## src/rtl/cla_pipe_addsub_if.sv

```systemverilog
// Handshake and operand/result bundle for the pipelined carry-lookahead adder/subtractor.
// The master drives operands and result-ready; the slave (the adder) returns results.
interface cla_pipe_addsub_if #(
    parameter int unsigned WIDTH = 16
);
    logic             in_valid;
    logic             in_ready;
    logic [WIDTH-1:0] da;
    logic [WIDTH-1:0] db;
    logic             cin;
    logic             sub;
    logic             out_valid;
    logic             out_ready;
    logic [WIDTH-1:0] sum;
    logic             c_out;
    logic             ovf;
    logic             zero;

    modport master (
        output in_valid, da, db, cin, sub, out_ready,
        input  in_ready, out_valid, sum, c_out, ovf, zero
    );

    modport slave (
        input  in_valid, da, db, cin, sub, out_ready,
        output in_ready, out_valid, sum, c_out, ovf, zero
    );
endinterface

```

## src/rtl/cla_pipe_addsub.sv

```systemverilog
// Pipelined add/subtract: one BLOCK-wide carry-lookahead group resolved per stage,
// behind an operand capture register, so latency is WIDTH/BLOCK cycles.
module cla_pipe_addsub #(
    parameter int unsigned WIDTH = 16,
    parameter int unsigned BLOCK = 4
) (
    input logic            clk,
    input logic            rst,
    cla_pipe_addsub_if.slave bus_io
);
    localparam int unsigned NSTG = WIDTH / BLOCK;

    logic                             adv;
    logic [NSTG:0]                    v_q;
    logic [NSTG-1:0][WIDTH-1:0]       a_q;
    logic [NSTG-1:0][WIDTH-1:0]       b_q;
    logic [NSTG-1:0][WIDTH-1:0]       s_q;
    logic [NSTG-1:0][WIDTH-1:0]       s_d;
    logic [NSTG:0]                    c_q;
    logic [NSTG-1:0]                  cy_d;
    logic                             ovf_q, ovf_d;
    logic                             zero_q, zero_d;
    logic                             unused_ops;

    // Whole pipeline moves together; it only stalls when a result is held at the output.
    assign adv = ~v_q[NSTG] | bus_io.out_ready;

    // Stage k reads operand bank k and carry c_q[k]; writes group k of the sum.
    for (genvar k = 0; k < NSTG; k++) begin : g_stg
        logic [BLOCK-1:0] p;
        logic [BLOCK-1:0] g;
        logic [BLOCK:0]   c;
        logic [WIDTH-1:0] s_prev;
        logic [WIDTH-1:0] s_new;

        assign p = a_q[k][k*BLOCK +: BLOCK] ^ b_q[k][k*BLOCK +: BLOCK];
        assign g = a_q[k][k*BLOCK +: BLOCK] & b_q[k][k*BLOCK +: BLOCK];

        if (k == 0) begin : g_first
            assign s_prev = '0;
        end else begin : g_rest
            assign s_prev = s_q[k-1];
        end

        always_comb begin
            c[0]  = c_q[k];
            s_new = s_prev;
            for (int i = 0; i < int'(BLOCK); i++) begin
                s_new[k*BLOCK + i] = p[i] ^ c[i];
                c[i+1]             = g[i] | (p[i] & c[i]);
            end
        end

        assign s_d[k]  = s_new;
        assign cy_d[k] = c[BLOCK];

        if (k == NSTG - 1) begin : g_last
            assign ovf_d = c[BLOCK] ^ c[BLOCK-1];
        end
    end

    assign zero_d = ~|s_d[NSTG-1];

    always_ff @(posedge clk or posedge rst) begin
        if (rst) begin
            v_q    <= '0;
            a_q    <= '0;
            b_q    <= '0;
            s_q    <= '0;
            c_q    <= '0;
            ovf_q  <= 1'b0;
            zero_q <= 1'b0;
        end else if (adv) begin
            v_q    <= {v_q[NSTG-1:0], bus_io.in_valid};
            a_q[0] <= bus_io.da;
            b_q[0] <= bus_io.sub ? ~bus_io.db : bus_io.db;
            c_q[0] <= bus_io.sub | bus_io.cin;
            for (int j = 1; j < int'(NSTG); j++) begin
                a_q[j] <= a_q[j-1];
                b_q[j] <= b_q[j-1];
            end
            s_q         <= s_d;
            c_q[NSTG:1] <= cy_d;
            ovf_q       <= ovf_d;
            zero_q      <= zero_d;
        end
    end

    // Bits of already-resolved groups in the last operand bank are dead by construction.
    assign unused_ops = ^{a_q[NSTG-1], b_q[NSTG-1]};

    assign bus_io.in_ready  = adv;
    assign bus_io.out_valid = v_q[NSTG];
    assign bus_io.sum       = s_q[NSTG-1];
    assign bus_io.c_out     = c_q[NSTG];
    assign bus_io.ovf       = ovf_q;
    assign bus_io.zero      = zero_q;
endmodule

```

## src/flat_wrapper.sv

```systemverilog
// flat-port wrapper written by rule: the top's interface ports become plain ports
module cla_pipe_addsub_flat 
#(
    parameter int unsigned WIDTH = 16,
    parameter int unsigned BLOCK = 4
)
  (clk, rst, bus_io_in_valid, bus_io_da, bus_io_db, bus_io_cin, bus_io_sub, bus_io_out_ready, bus_io_in_ready, bus_io_out_valid, bus_io_sum, bus_io_c_out, bus_io_ovf, bus_io_zero);
  cla_pipe_addsub_if #(.WIDTH(WIDTH)) bus_io_i ();
  input logic clk;
  input logic rst;
  input wire logic [$bits(bus_io_i.in_valid)-1:0] bus_io_in_valid;
  input wire logic [$bits(bus_io_i.da)-1:0] bus_io_da;
  input wire logic [$bits(bus_io_i.db)-1:0] bus_io_db;
  input wire logic [$bits(bus_io_i.cin)-1:0] bus_io_cin;
  input wire logic [$bits(bus_io_i.sub)-1:0] bus_io_sub;
  input wire logic [$bits(bus_io_i.out_ready)-1:0] bus_io_out_ready;
  output wire logic [$bits(bus_io_i.in_ready)-1:0] bus_io_in_ready;
  output wire logic [$bits(bus_io_i.out_valid)-1:0] bus_io_out_valid;
  output wire logic [$bits(bus_io_i.sum)-1:0] bus_io_sum;
  output wire logic [$bits(bus_io_i.c_out)-1:0] bus_io_c_out;
  output wire logic [$bits(bus_io_i.ovf)-1:0] bus_io_ovf;
  output wire logic [$bits(bus_io_i.zero)-1:0] bus_io_zero;
  assign bus_io_i.in_valid = bus_io_in_valid;
  assign bus_io_i.da = bus_io_da;
  assign bus_io_i.db = bus_io_db;
  assign bus_io_i.cin = bus_io_cin;
  assign bus_io_i.sub = bus_io_sub;
  assign bus_io_i.out_ready = bus_io_out_ready;
  assign bus_io_in_ready = bus_io_i.in_ready;
  assign bus_io_out_valid = bus_io_i.out_valid;
  assign bus_io_sum = bus_io_i.sum;
  assign bus_io_c_out = bus_io_i.c_out;
  assign bus_io_ovf = bus_io_i.ovf;
  assign bus_io_zero = bus_io_i.zero;
  cla_pipe_addsub #(.WIDTH(WIDTH), .BLOCK(BLOCK)) u_core (.clk(clk), .rst(rst), .bus_io(bus_io_i));
endmodule
```

## config.mk

```make
export PLATFORM = ihp-sg13g2
export DESIGN_NAME = cla_pipe_addsub_flat
export DESIGN_NICKNAME = d
export VERILOG_FILES = /design/src/rtl/cla_pipe_addsub_if.sv /design/src/rtl/cla_pipe_addsub.sv /design/src/flat_wrapper.sv
export SDC_FILE = /design/constraint.sdc
export NUM_CORES = 1
export LEC_CHECK = 0
export ABC_AREA = 1
export BUFFER_PORTS_ARGS = -buffer_cell sg13g2_buf_2
export CAP_MARGIN = 25
export CORE_UTILIZATION = 45
export CTS_CLUSTER_SIZE = 5
export DETAILED_ROUTE_END_ITERATION = 10
export PLACE_DENSITY = 0.7
export RECOVER_POWER = 25
export SYNTH_ARGS = -nofsm -noshare
export SYNTH_HDL_FRONTEND = slang
export SYNTH_SLANG_ARGS = --single-unit
export TNS_END_PERCENT = 5
```

## constraint.sdc

```tcl
create_clock -name clk -period 7.56 [get_ports clk]
set_clock_uncertainty 0.15 [all_clocks]
set_input_delay 0.378 -clock clk [delete_from_list [all_inputs] [get_ports clk]]
set_output_delay 0.378 -clock clk [all_outputs]
set_load 0.1 [all_outputs]
```

==> results of run 1 <==
-- report_power, final --
group          switching, uW  internal (uW)
combinational            463            299
clock                    250            627
sequential               109           1370
total                    821           2290
-- state kept, by name (all words and copies together), names as in the netlist --
signal / flops
u_core.a_q: 40
u_core.b_q: 40
u_core.bus_io.ovf: 1
u_core.bus_io.sum: 16
u_core.bus_io.zero: 1
u_core.c_q: 5
u_core.g_stg.s_prev: 24
u_core.v_q: 5
-- worst max-delay path, delay by kind of cell, from the launching register on --
kind | cells | cell delay (ns)
and+or+nand+nor | 1 | 0.08
muxes | 1 | 0.19
buffers and inverters | 5 | 0.88
DFF | 1 | 0.18
-- routing by layer --
layer	vias up	wire, um
Metal3	32	6397
Metal2	1584	8532
Metal1	2032	-
Metal5	-	0
Metal4	0	133
-- cells in the mapped netlist --
master    instances  share of area [%]
dfrbpq_1        132                 62
mux2_1           61                 11
nand2_1          55                3.9
nor2_1           50                3.5
a21oi_1          43                3.8
xnor2_1          27                3.8
inv_1            26                1.4
buf_2            22                1.9
o21ai_1          22                1.9
nand2_2          16                1.7
xor2_1           12                1.7
nand3_1          10               0.88
nand2b_1          5               0.44
a22oi_1           3               0.31
nand4_1           2               0.21
nor2_2            2               0.21
nor2b_1           2               0.18
buf_4             1               0.14
buf_8             1               0.23
inv_2             1              0.070
inv_8             1               0.18
mux2_2            1               0.19
nand2b_2          1               0.14
nor3_2            1               0.16
or2_1             1              0.088
-- metrics by stage --
step	worst slack [ns]	power [uW]	cells	hold slack (ns)
final	5.954	3117	638	0.05103
after CTS	5.970	3141	638	0.02828
after global routing	5.790	3265	638	0.01642
after floorplan	4.568	2101	498	0.1176
after global placement	5.718	2225	585	0.1269
after detailed placement	5.666	2250	585	0.1281
-- final cells by class --
class	instances	area, um^2
repair buffers	111	910.8
clock inverters	4	21.77
fillers	1136	9734
multi-input cells	314	3485
inverters	28	166.9
flip-flops and latches	132	6467
clock buffers	49	1504
-- cells by family (layout without fill, tap and decap cells) --
logic type             after synthesis  count (layout)  synth area share (%)
AO/OA/AOI/OAI                       68              68                 6.006
XOR/XNOR                            39              39                 5.464
buffers and inverters               52             192                 3.905
flip-flops                         132             132                 62.42
multiplexers                        62              62                 10.88
AND/OR/NAND/NOR                    145             145                 11.33
-- path summary, 6_finish.rpt --
path / from / end / slack (ns) / depth (start not counted)
hold / removal: bus_io_da[7] / u_core.a_q[7] / 0.05 / 2
min in group asynchronous: rst / u_core.a_q[25] / 0.09 / 2
setup reg to reg: u_core.v_q[4] / u_core.a_q[8] / 5.95 / 7
hold reg to reg: u_core.b_q[12] / u_core.b_q[28] / 0.13 / 2
setup / recovery: u_core.v_q[4] / u_core.a_q[8] / 5.95 / 7
max in group asynchronous: rst / u_core.b_q[60] / 6.06 / 7
==> flow_metrics.py, run 1 <==
metrics = {
    "setup_path": {
        "worstPathMaxFanout": 8,
        "critPathLaunchType": "flop",
        "worstPathRequired_ns": 7.66,
        "critPathArrivalTime_ns": 1.70,
        "path_cells": "nand2b_1, buf_1, buf_1, buf_1, buf_1, buf_1, mux2_1",
        "endpoint_kind": "flop",
        "max_stage_delay_ns": 0.20,
        "crit_top_cell": "buf_1",
        "slowest_stage": "buf_1",
        "crit_type": "flop to flop",
    },
    "final_layout": {
        "final_util_pct": 56.33,
        "nNetsFinal": 674,
        "final_cell_mix": "132 x dfrbpq_1, 61 x mux2_1, 58 x buf_2",
        "antenna_cells": 0,
        "synthToLayoutAreaGrowth_pct": 21.19,
        "final_area_um2": 12560,
        "final_common_cell": "dfrbpq_1",
        "drive_gt1_share_pct": 20.22,
    },
    "placed_design": {
        "port_buffers": 58,
        "placed_cell_area_um2": 11030,
        "hpwlAfterDp_um": 10740,
        "gp_congestion": 0.4956,
    },
    "sta": {
        "fmax_mhz": 622.6,
        "slew_headroom_pct": 90.50,
        "setup_viol_count_final": 0,
        "post-route-period-util_pct": 21.25,
        "worst_pin_slew_ns": 0.2383,
        "fanout_violations": 1,
        "finalMaxSlewViolations": 0,
        "rsz0062_at_grt": "false",
        "hold_viol_final": 0,
        "layout_min_cycle_time_ns": 1.606,
        "tns_ns": 0,
    },
    "synthesis": {
        "synth_area_um2": 10360,
        "synth_seq_cells": 132,
        "synthDistinctLibCells": 25,
        "seq_area_frac_synth_pct": 62.42,
        "syn_inst": 498,
        "avgSynthCellArea_um2": 20.80,
        "ys_warn_count": 1,
        "synthesis.nets": 536,
    },
    "pwr": {
        "peakVddDrop_uv": 4582,
        "p_leak_uw": 0.7126,
        "p_per_area_nw_per_um2": 248.2,
    },
    "global_route": {
        "antenna_found_initial": 0,
        "overflow": 0,
        "grt_use_metal2_pct": 15.92,
        "grt_pass1_vias": 3994,
        "grt_max_degree": 17,
        "grtUsageTotal_pct": 6.194,
        "groute.layer.metal4.usage_pct": 0,
        "grt_pass1_wl_um": 24950,
        "grt_util_metal3_pct": 9.517,
        "grt-busiest-layer": "Metal2",
    },
    "detailed_routing": {
        "viasPerCell": 5.718,
        "routedWlPerCell_um": 23.61,
        "vias": 3648,
        "drc_errors": 0,
        "routed_wl_um": 15060,
        "ant_nets": 0,
        "dr.first_iter.drc_count": 187,
        "firstDrtPassIters": 4,
    },
    "floorplanning": {
        "die_height_um": 186.7,
        "taps": 0,
        "rows": 39,
        "initial_core_util_pct": 46.48,
        "core-area_um2": 22290,
        "ios": 59,
        "fp.dieW_um": 186.7,
        "die_area_um2": 34870,
    },
    "clocking": {
        "numCtsBuffers": 49,
        "cts_setup_buffers": 0,
        "cts-root-buf": "buf_8",
        "clkTransAtPathRegs_ns": 0.03,
        "ctsResizeCount": 0,
        "cts_tree": "built",
        "cts_max_level": 5,
        "clk_path_buf_depth": 3,
        "worstSkewPairLatency_ns": 0.36,
        "cts_hold_buffers": 0,
        "cts.sinks": 132,
    },
    "min_path": {
        "hp-class": "input port to flop",
    },
    "flow_run": {
        "maxCapViolCount": 0,
    },
    "status": {
        "outcome": "finished with violations",
        "violations": "fanout limit",
    },
}
Power figures use the tool's default switching activity.
==> inputs of run 2 (changes only) <==
--- a/config.mk
+++ b/config.mk
@@ -11,7 +11,7 @@
 export CORE_UTILIZATION = 45
 export CTS_CLUSTER_SIZE = 5
 export DETAILED_ROUTE_END_ITERATION = 10
-export PLACE_DENSITY = 0.7
+export PLACE_DENSITY = 0.72
 export RECOVER_POWER = 25
 export SYNTH_ARGS = -nofsm -noshare
 export SYNTH_HDL_FRONTEND = slang
==> constraint.sdc (replaced) <==
create_clock -name clk -period 1.3 [get_ports clk]
set_clock_uncertainty 0.15 [all_clocks]
set_input_delay 0.065 -clock clk [delete_from_list [all_inputs] [get_ports clk]]
set_output_delay 0.065 -clock clk [all_outputs]
set_load 0.1 [all_outputs]
==> run 2 against run 1 <==
  * The run still ends with fanout limit unresolved
  * First-iteration DRC count is 13% higher
  * Power increased to 5.9 times the previous value
  * Global-route usage rose by 0.24 points
  * Cell count increased by 8.6%
  * Critical path depth down 3
==> flow_metrics.py, run 2 (synthesis gave the netlist of run 1 again) <==
metrics = {
    "floorplanning": {
        "initial_core_util_pct": 46.48,
        "taps": 0,
        "rows": 39,
        "fp.dieW_um": 186.7,
        "die_height_um": 186.7,
        "ios": 59,
        "die_area_um2": 34870,
        "core-area_um2": 22290,
    },
    "global_route": {
        "overflow": 0,
        "grt_max_degree": 17,
        "grt_pass1_vias": 4120,
        "antenna_found_initial": 0,
        "grtUsageTotal_pct": 6.436,
        "grt_pass1_wl_um": 25730,
    },
    "sta": {
        "finalMaxSlewViolations": 0,
        "fanout_violations": 1,
        "worst_pin_slew_ns": 0.2233,
        "setup_viol_count_final": 0,
        "slew_headroom_pct": 91.09,
        "post-route-period-util_pct": 93.49,
        "fmax_mhz": 822.8,
        "holdWs_ns": 0.02225,
        "layout_min_cycle_time_ns": 1.215,
        "hold_viol_final": 0,
    },
    "pwr": {
        "p_leak_uw": 0.6792,
        "p_total_uw": 18310,
        "p_per_area_nw_per_um2": 1366,
        "peakVddDrop_uv": 22090,
    },
    "setup_path": {
        "crit_type": "flop to output pin",
        "critPathArrivalTime_ns": 1.00,
        "worstPathMaxFanout": 7,
        "endpoint_kind": "output pin",
        "critPathLaunchType": "flop",
        "worstPathRequired_ns": 1.09,
    },
    "clocking": {
        "cts_max_level": 5,
        "cts_setup_buffers": 0,
        "clkTransAtPathRegs_ns": 0.02,
        "cts-root-buf": "buf_8",
        "cts_tree": "built",
        "worstSkewPairLatency_ns": 0.36,
        "numCtsBuffers": 49,
        "clk_path_buf_depth": 3,
        "cts.sinks": 132,
    },
    "min_path": {
        "hp-class": "input port to flop",
    },
    "final_layout": {
        "antenna_cells": 0,
        "nFillCells": 1076,
        "synthToLayoutAreaGrowth_pct": 29.32,
        "drive_gt1_share_pct": 19.91,
        "final_cell_mix": "132 x dfrbpq_1, 61 x mux2_1, 61 x buf_2",
        "final_common_cell": "dfrbpq_1",
        "nNetsFinal": 729,
    },
    "detailed_routing": {
        "routed_wl_um": 15890,
        "dr.first_iter.drc_count": 211,
        "drc_errors": 0,
        "ant_nets": 0,
        "routedWlPerCell_um": 22.92,
        "vias": 3884,
        "viasPerCell": 5.605,
        "firstDrtPassIters": 4,
    },
    "flow_run": {
        "maxCapViolCount": 0,
    },
    "placed_design": {
        "port_buffers": 58,
        "gp_congestion": 0.5034,
        "hpwlAfterDp_um": 11060,
    },
    "status": {
        "outcome": "finished with violations",
        "violations": "fanout limit",
    },
}
[run 2: changes by cell type in the layout (fill, tap and decap cells not counted), moves of 3 or more]
| cell | delta |
|---|---|
| buf_4 | +3 |
| buf_1 | +5 |
| buf_2 | +3 |
| dlygate4sd3_1 | +43 |
[run 2: worst paths after layout]
| check | start | endpoint | slack [ns] | cells past startpoint |
|---|---|---|---|---|
| max | u_core.v_q[4] | bus_io_in_ready | 0.08 | 4 |
| min | bus_io_sub | u_core.b_q[12] | 0.02 | 4 |
| max reg2reg | u_core.v_q[4] | u_core.bus_io.sum[6] | 0.10 | 6 |
| min reg2reg | u_core.bus_io.ovf | u_core.bus_io.ovf | 0.14 | 2 |
| max in group asynchronous | rst | u_core.v_q[3] | 0.23 | 5 |
| min in group asynchronous | rst | u_core.a_q[10] | 0.25 | 3 |
[run 2: critical path: stages (launching register included)]
cell and delay (ns):
dfrbpq_1 0.18, nand2b_2 0.10, buf_8 0.11, buf_1 0.09
buf_4 0.15
[run 2: stage by stage]
stage	area, um^2	cells	utilization, %	setup slack [ns]	TNS (ns)
after floorplan	10370	498	-	-0.1203	-1.103
after global placement	11160	597	50.09	0.1401	0
after detailed placement	11160	597	50.09	0.1007	0
after CTS	13410	693	60.17	0.0002172	0
after global routing	13400	693	60.11	-0.005353	-0.005353
final	13400	693	60.11	0.08463	0
[run 2: repair_timing]
| action | in CTS | in global routing |
|---|---|---|
| hold buffers | 43 | 0 |
| endpoints found under the setup margin | 1 | 4 |
| gates resized for setup | 2 | 1 |
| hold endpoints to repair | 62 | 0 |
[run 2: routing by layer]
layer	track usage (%)	up-vias	wire (um)
Metal1	-	2139	-
Metal2	16.83	1699	8968
Metal3	9.668	46	6677
Metal4	0	0	241
Metal5	0	-	0
[run 2: power by group]
| group | internal (uW) | switching, uW | total (uW) |
|---|---|---|---|
| Sequential | 7960 | 651 | 8610 |
| Combinational | 1880 | 2720 | 4600 |
| Clock | 3650 | 1450 | 5100 |
| Total | 13500 | 4820 | 18300 |
[run 2: cell type report]
cell class	count	area (um^2)	area share [%]
sequential	132	6467	48.27
clock inverter	4	21.77	0.1625
inverter	28	166.9	1.246
timing repair buffer	166	1744	13.01
clock buffer	49	1504	11.23
multi-input combinational	314	3495	26.08
==> inputs of run 3 (changes only) <==
--- a/config.mk
+++ b/config.mk
@@ -11,7 +11,7 @@
 export CORE_UTILIZATION = 45
 export CTS_CLUSTER_SIZE = 5
 export DETAILED_ROUTE_END_ITERATION = 10
-export PLACE_DENSITY = 0.72
+export PLACE_DENSITY_LB_ADDON = 0.15
 export RECOVER_POWER = 25
 export SYNTH_ARGS = -nofsm -noshare
 export SYNTH_HDL_FRONTEND = slang
==> run 3 against run 2 <==
  * The flow still finishes with violations (fanout limit)
  * Cell area up 0.34%
  * Combinational power grew 2%
  * Flip-flop and latch count stayed put
  * Clock power hardly changed
  * First-iteration DRC count fell by 36%
  * Maximum frequency rose by 1.1%
  * Setup slack gained 0.014 ns
  * Worst hold slack got worse by 0.013 ns
==> flow_metrics.py, run 3 (synthesis gave the netlist of run 1 again) <==
metrics = {
    "clocking": {
        "numCtsBuffers": 49,
        "cts_tree": "built",
        "cts_max_level": 5,
        "clk_path_buf_depth": 3,
        "clkTransAtPathRegs_ns": 0.02,
        "cts.sinks": 132,
        "worstSkewPairLatency_ns": 0.37,
        "cts-root-buf": "buf_8",
    },
    "placed_design": {
        "dp.cells": 596,
        "hpwlAfterDp_um": 11350,
        "port_buffers": 58,
        "gp_congestion": 0.4938,
        "placed_cell_area_um2": 11220,
    },
    "setup_path": {
        "worstPathMaxFanout": 8,
        "worstPathRequired_ns": 1.09,
        "critPathLaunchType": "input port",
        "critPathArrivalTime_ns": 0.99,
        "endpoint_kind": "output pin",
        "crit_type": "input port to output pin",
    },
    "detailed_routing": {
        "routedWlPerCell_um": 22.41,
        "routed_wl_um": 15480,
        "viasPerCell": 5.489,
        "drc_errors": 0,
        "firstDrtPassIters": 4,
        "ant_nets": 0,
        "dr.first_iter.drc_count": 136,
        "vias": 3793,
    },
    "floorplanning": {
        "core-area_um2": 22290,
        "initial_core_util_pct": 46.48,
        "taps": 0,
        "ios": 59,
        "rows": 39,
        "fp.dieW_um": 186.7,
        "die_area_um2": 34870,
        "die_height_um": 186.7,
    },
    "status": {
        "violations": "fanout limit",
        "outcome": "finished with violations",
    },
    "sta": {
        "fanout_violations": 1,
        "slew_headroom_pct": 90.15,
        "layout_min_cycle_time_ns": 1.202,
        "post-route-period-util_pct": 92.44,
        "rsz0062_at_grt": "false",
        "finalMaxSlewViolations": 0,
        "worst_pin_slew_ns": 0.2470,
        "hold_viol_final": 0,
        "setup_viol_count_final": 0,
        "fmax_mhz": 832.1,
    },
    "final_layout": {
        "nNetsFinal": 727,
        "final_cells": 691,
        "multiInputGateArea_um2": 3495,
        "final_common_cell": "dfrbpq_1",
        "synthToLayoutAreaGrowth_pct": 29.75,
        "nFillCells": 1079,
        "antenna_cells": 0,
        "regArea_um2": 6467,
        "final_area_um2": 13440,
        "final_util_pct": 60.31,
        "final_cell_mix": "132 x dfrbpq_1, 68 x buf_2, 61 x mux2_1",
        "drive_gt1_share_pct": 21.13,
    },
    "pwr": {
        "pwr-share-clk_pct": 27.8,
        "peakVddDrop_uv": 13010,
        "seq_power_share_pct": 46.7,
        "power_report.internal_total_uw": 13550,
        "switching_share_pct": 26.26,
        "p_switching_uw": 4825,
        "p_total_uw": 18370,
        "p_leak_uw": 0.6771,
        "p_per_area_nw_per_um2": 1367,
        "p_comb_share_pct": 25.5,
    },
    "global_route": {
        "grt_max_degree": 17,
        "antenna_found_initial": 0,
        "grt_pass1_vias": 4082,
        "overflow": 0,
        "grt_pass1_wl_um": 24930,
        "grtUsageTotal_pct": 6.189,
    },
    "min_path": {
        "hp-class": "input port to flop",
    },
    "flow_run": {
        "maxCapViolCount": 0,
    },
}
[run 3: worst paths after layout]
kind	start	end	slack [ns]	cells after the start
min in group asynchronous	rst	u_core.b_q[10]	0.41	4
max reg2reg	u_core.v_q[4]	u_core.a_q[61]	0.11	6
max	bus_io_out_ready	bus_io_in_ready	0.1	7
max in group asynchronous	rst	u_core.bus_io.zero	0.18	5
min reg2reg	u_core.g_stg[2].s_prev[4]	u_core.g_stg[3].s_prev[4]	0.13	2
min	bus_io_sub	u_core.b_q[9]	0.009	4
[run 3: power by group through the flow]
stage / sequential (uW) / combinational [uW] / clock, uW
3_3_place_gp: 8620 / 4510 / 0
2_1_floorplan: 9450 / 2730 / 0
6_report: 8590 / 4690 / 5100
4_1_cts: 8620 / 4740 / 5170
3_5_place_dp: 8650 / 4590 / 0
5_1_grt: 8750 / 5100 / 5370
[run 3: timing repair]
action | 4_1_cts | 5_1_grt
setup buffers | 1 | 0
endpoints found under the hold margin | 53 | 0
hold buffers | 41 | 0
gates resized for setup | 5 | 2
setup endpoints to repair | 1 | 12
gates cloned | 0 | 0
[run 3: layout make-up]
| type | count | share of cell area, % |
|---|---|---|
| Sequential cell | 132 | 48.10 |
| Inverter | 28 | 1.242 |
| Multi-Input combinational cell | 314 | 26.00 |
| Clock buffer | 49 | 11.19 |
| Clock inverter | 4 | 0.1620 |
| Timing Repair Buffer | 164 | 13.31 |
[run 3: critical path, stage by stage]
cell and delay, ns:
dlygate4sd3_1 0.36, buf_2 0.07, nand2b_2 0.13, buf_8 0.10, buf_8 0.08, buf_8 0.09
buf_16 0.09
[run 3: through the flow]
step                hold slack, ns  worst slack (ns)  TNS (ns)
floorplan                  0.04418           -0.1203    -1.103
global route               0.01614           0.03151         0
CTS                        0.01788           0.01032         0
finish                    0.009411           0.09823         0
global placement            0.1038            0.1366         0
detailed placement          0.1043            0.1303         0
[run 3: per-layer routing]
metal | share of wire, % | wire length (um) | track usage (%)
Metal5 | 0 | 0 | 0
Metal4 | 0.42 | 65 | 0
Metal3 | 45 | 6945 | 10.30
Metal2 | 55 | 8473 | 14.89
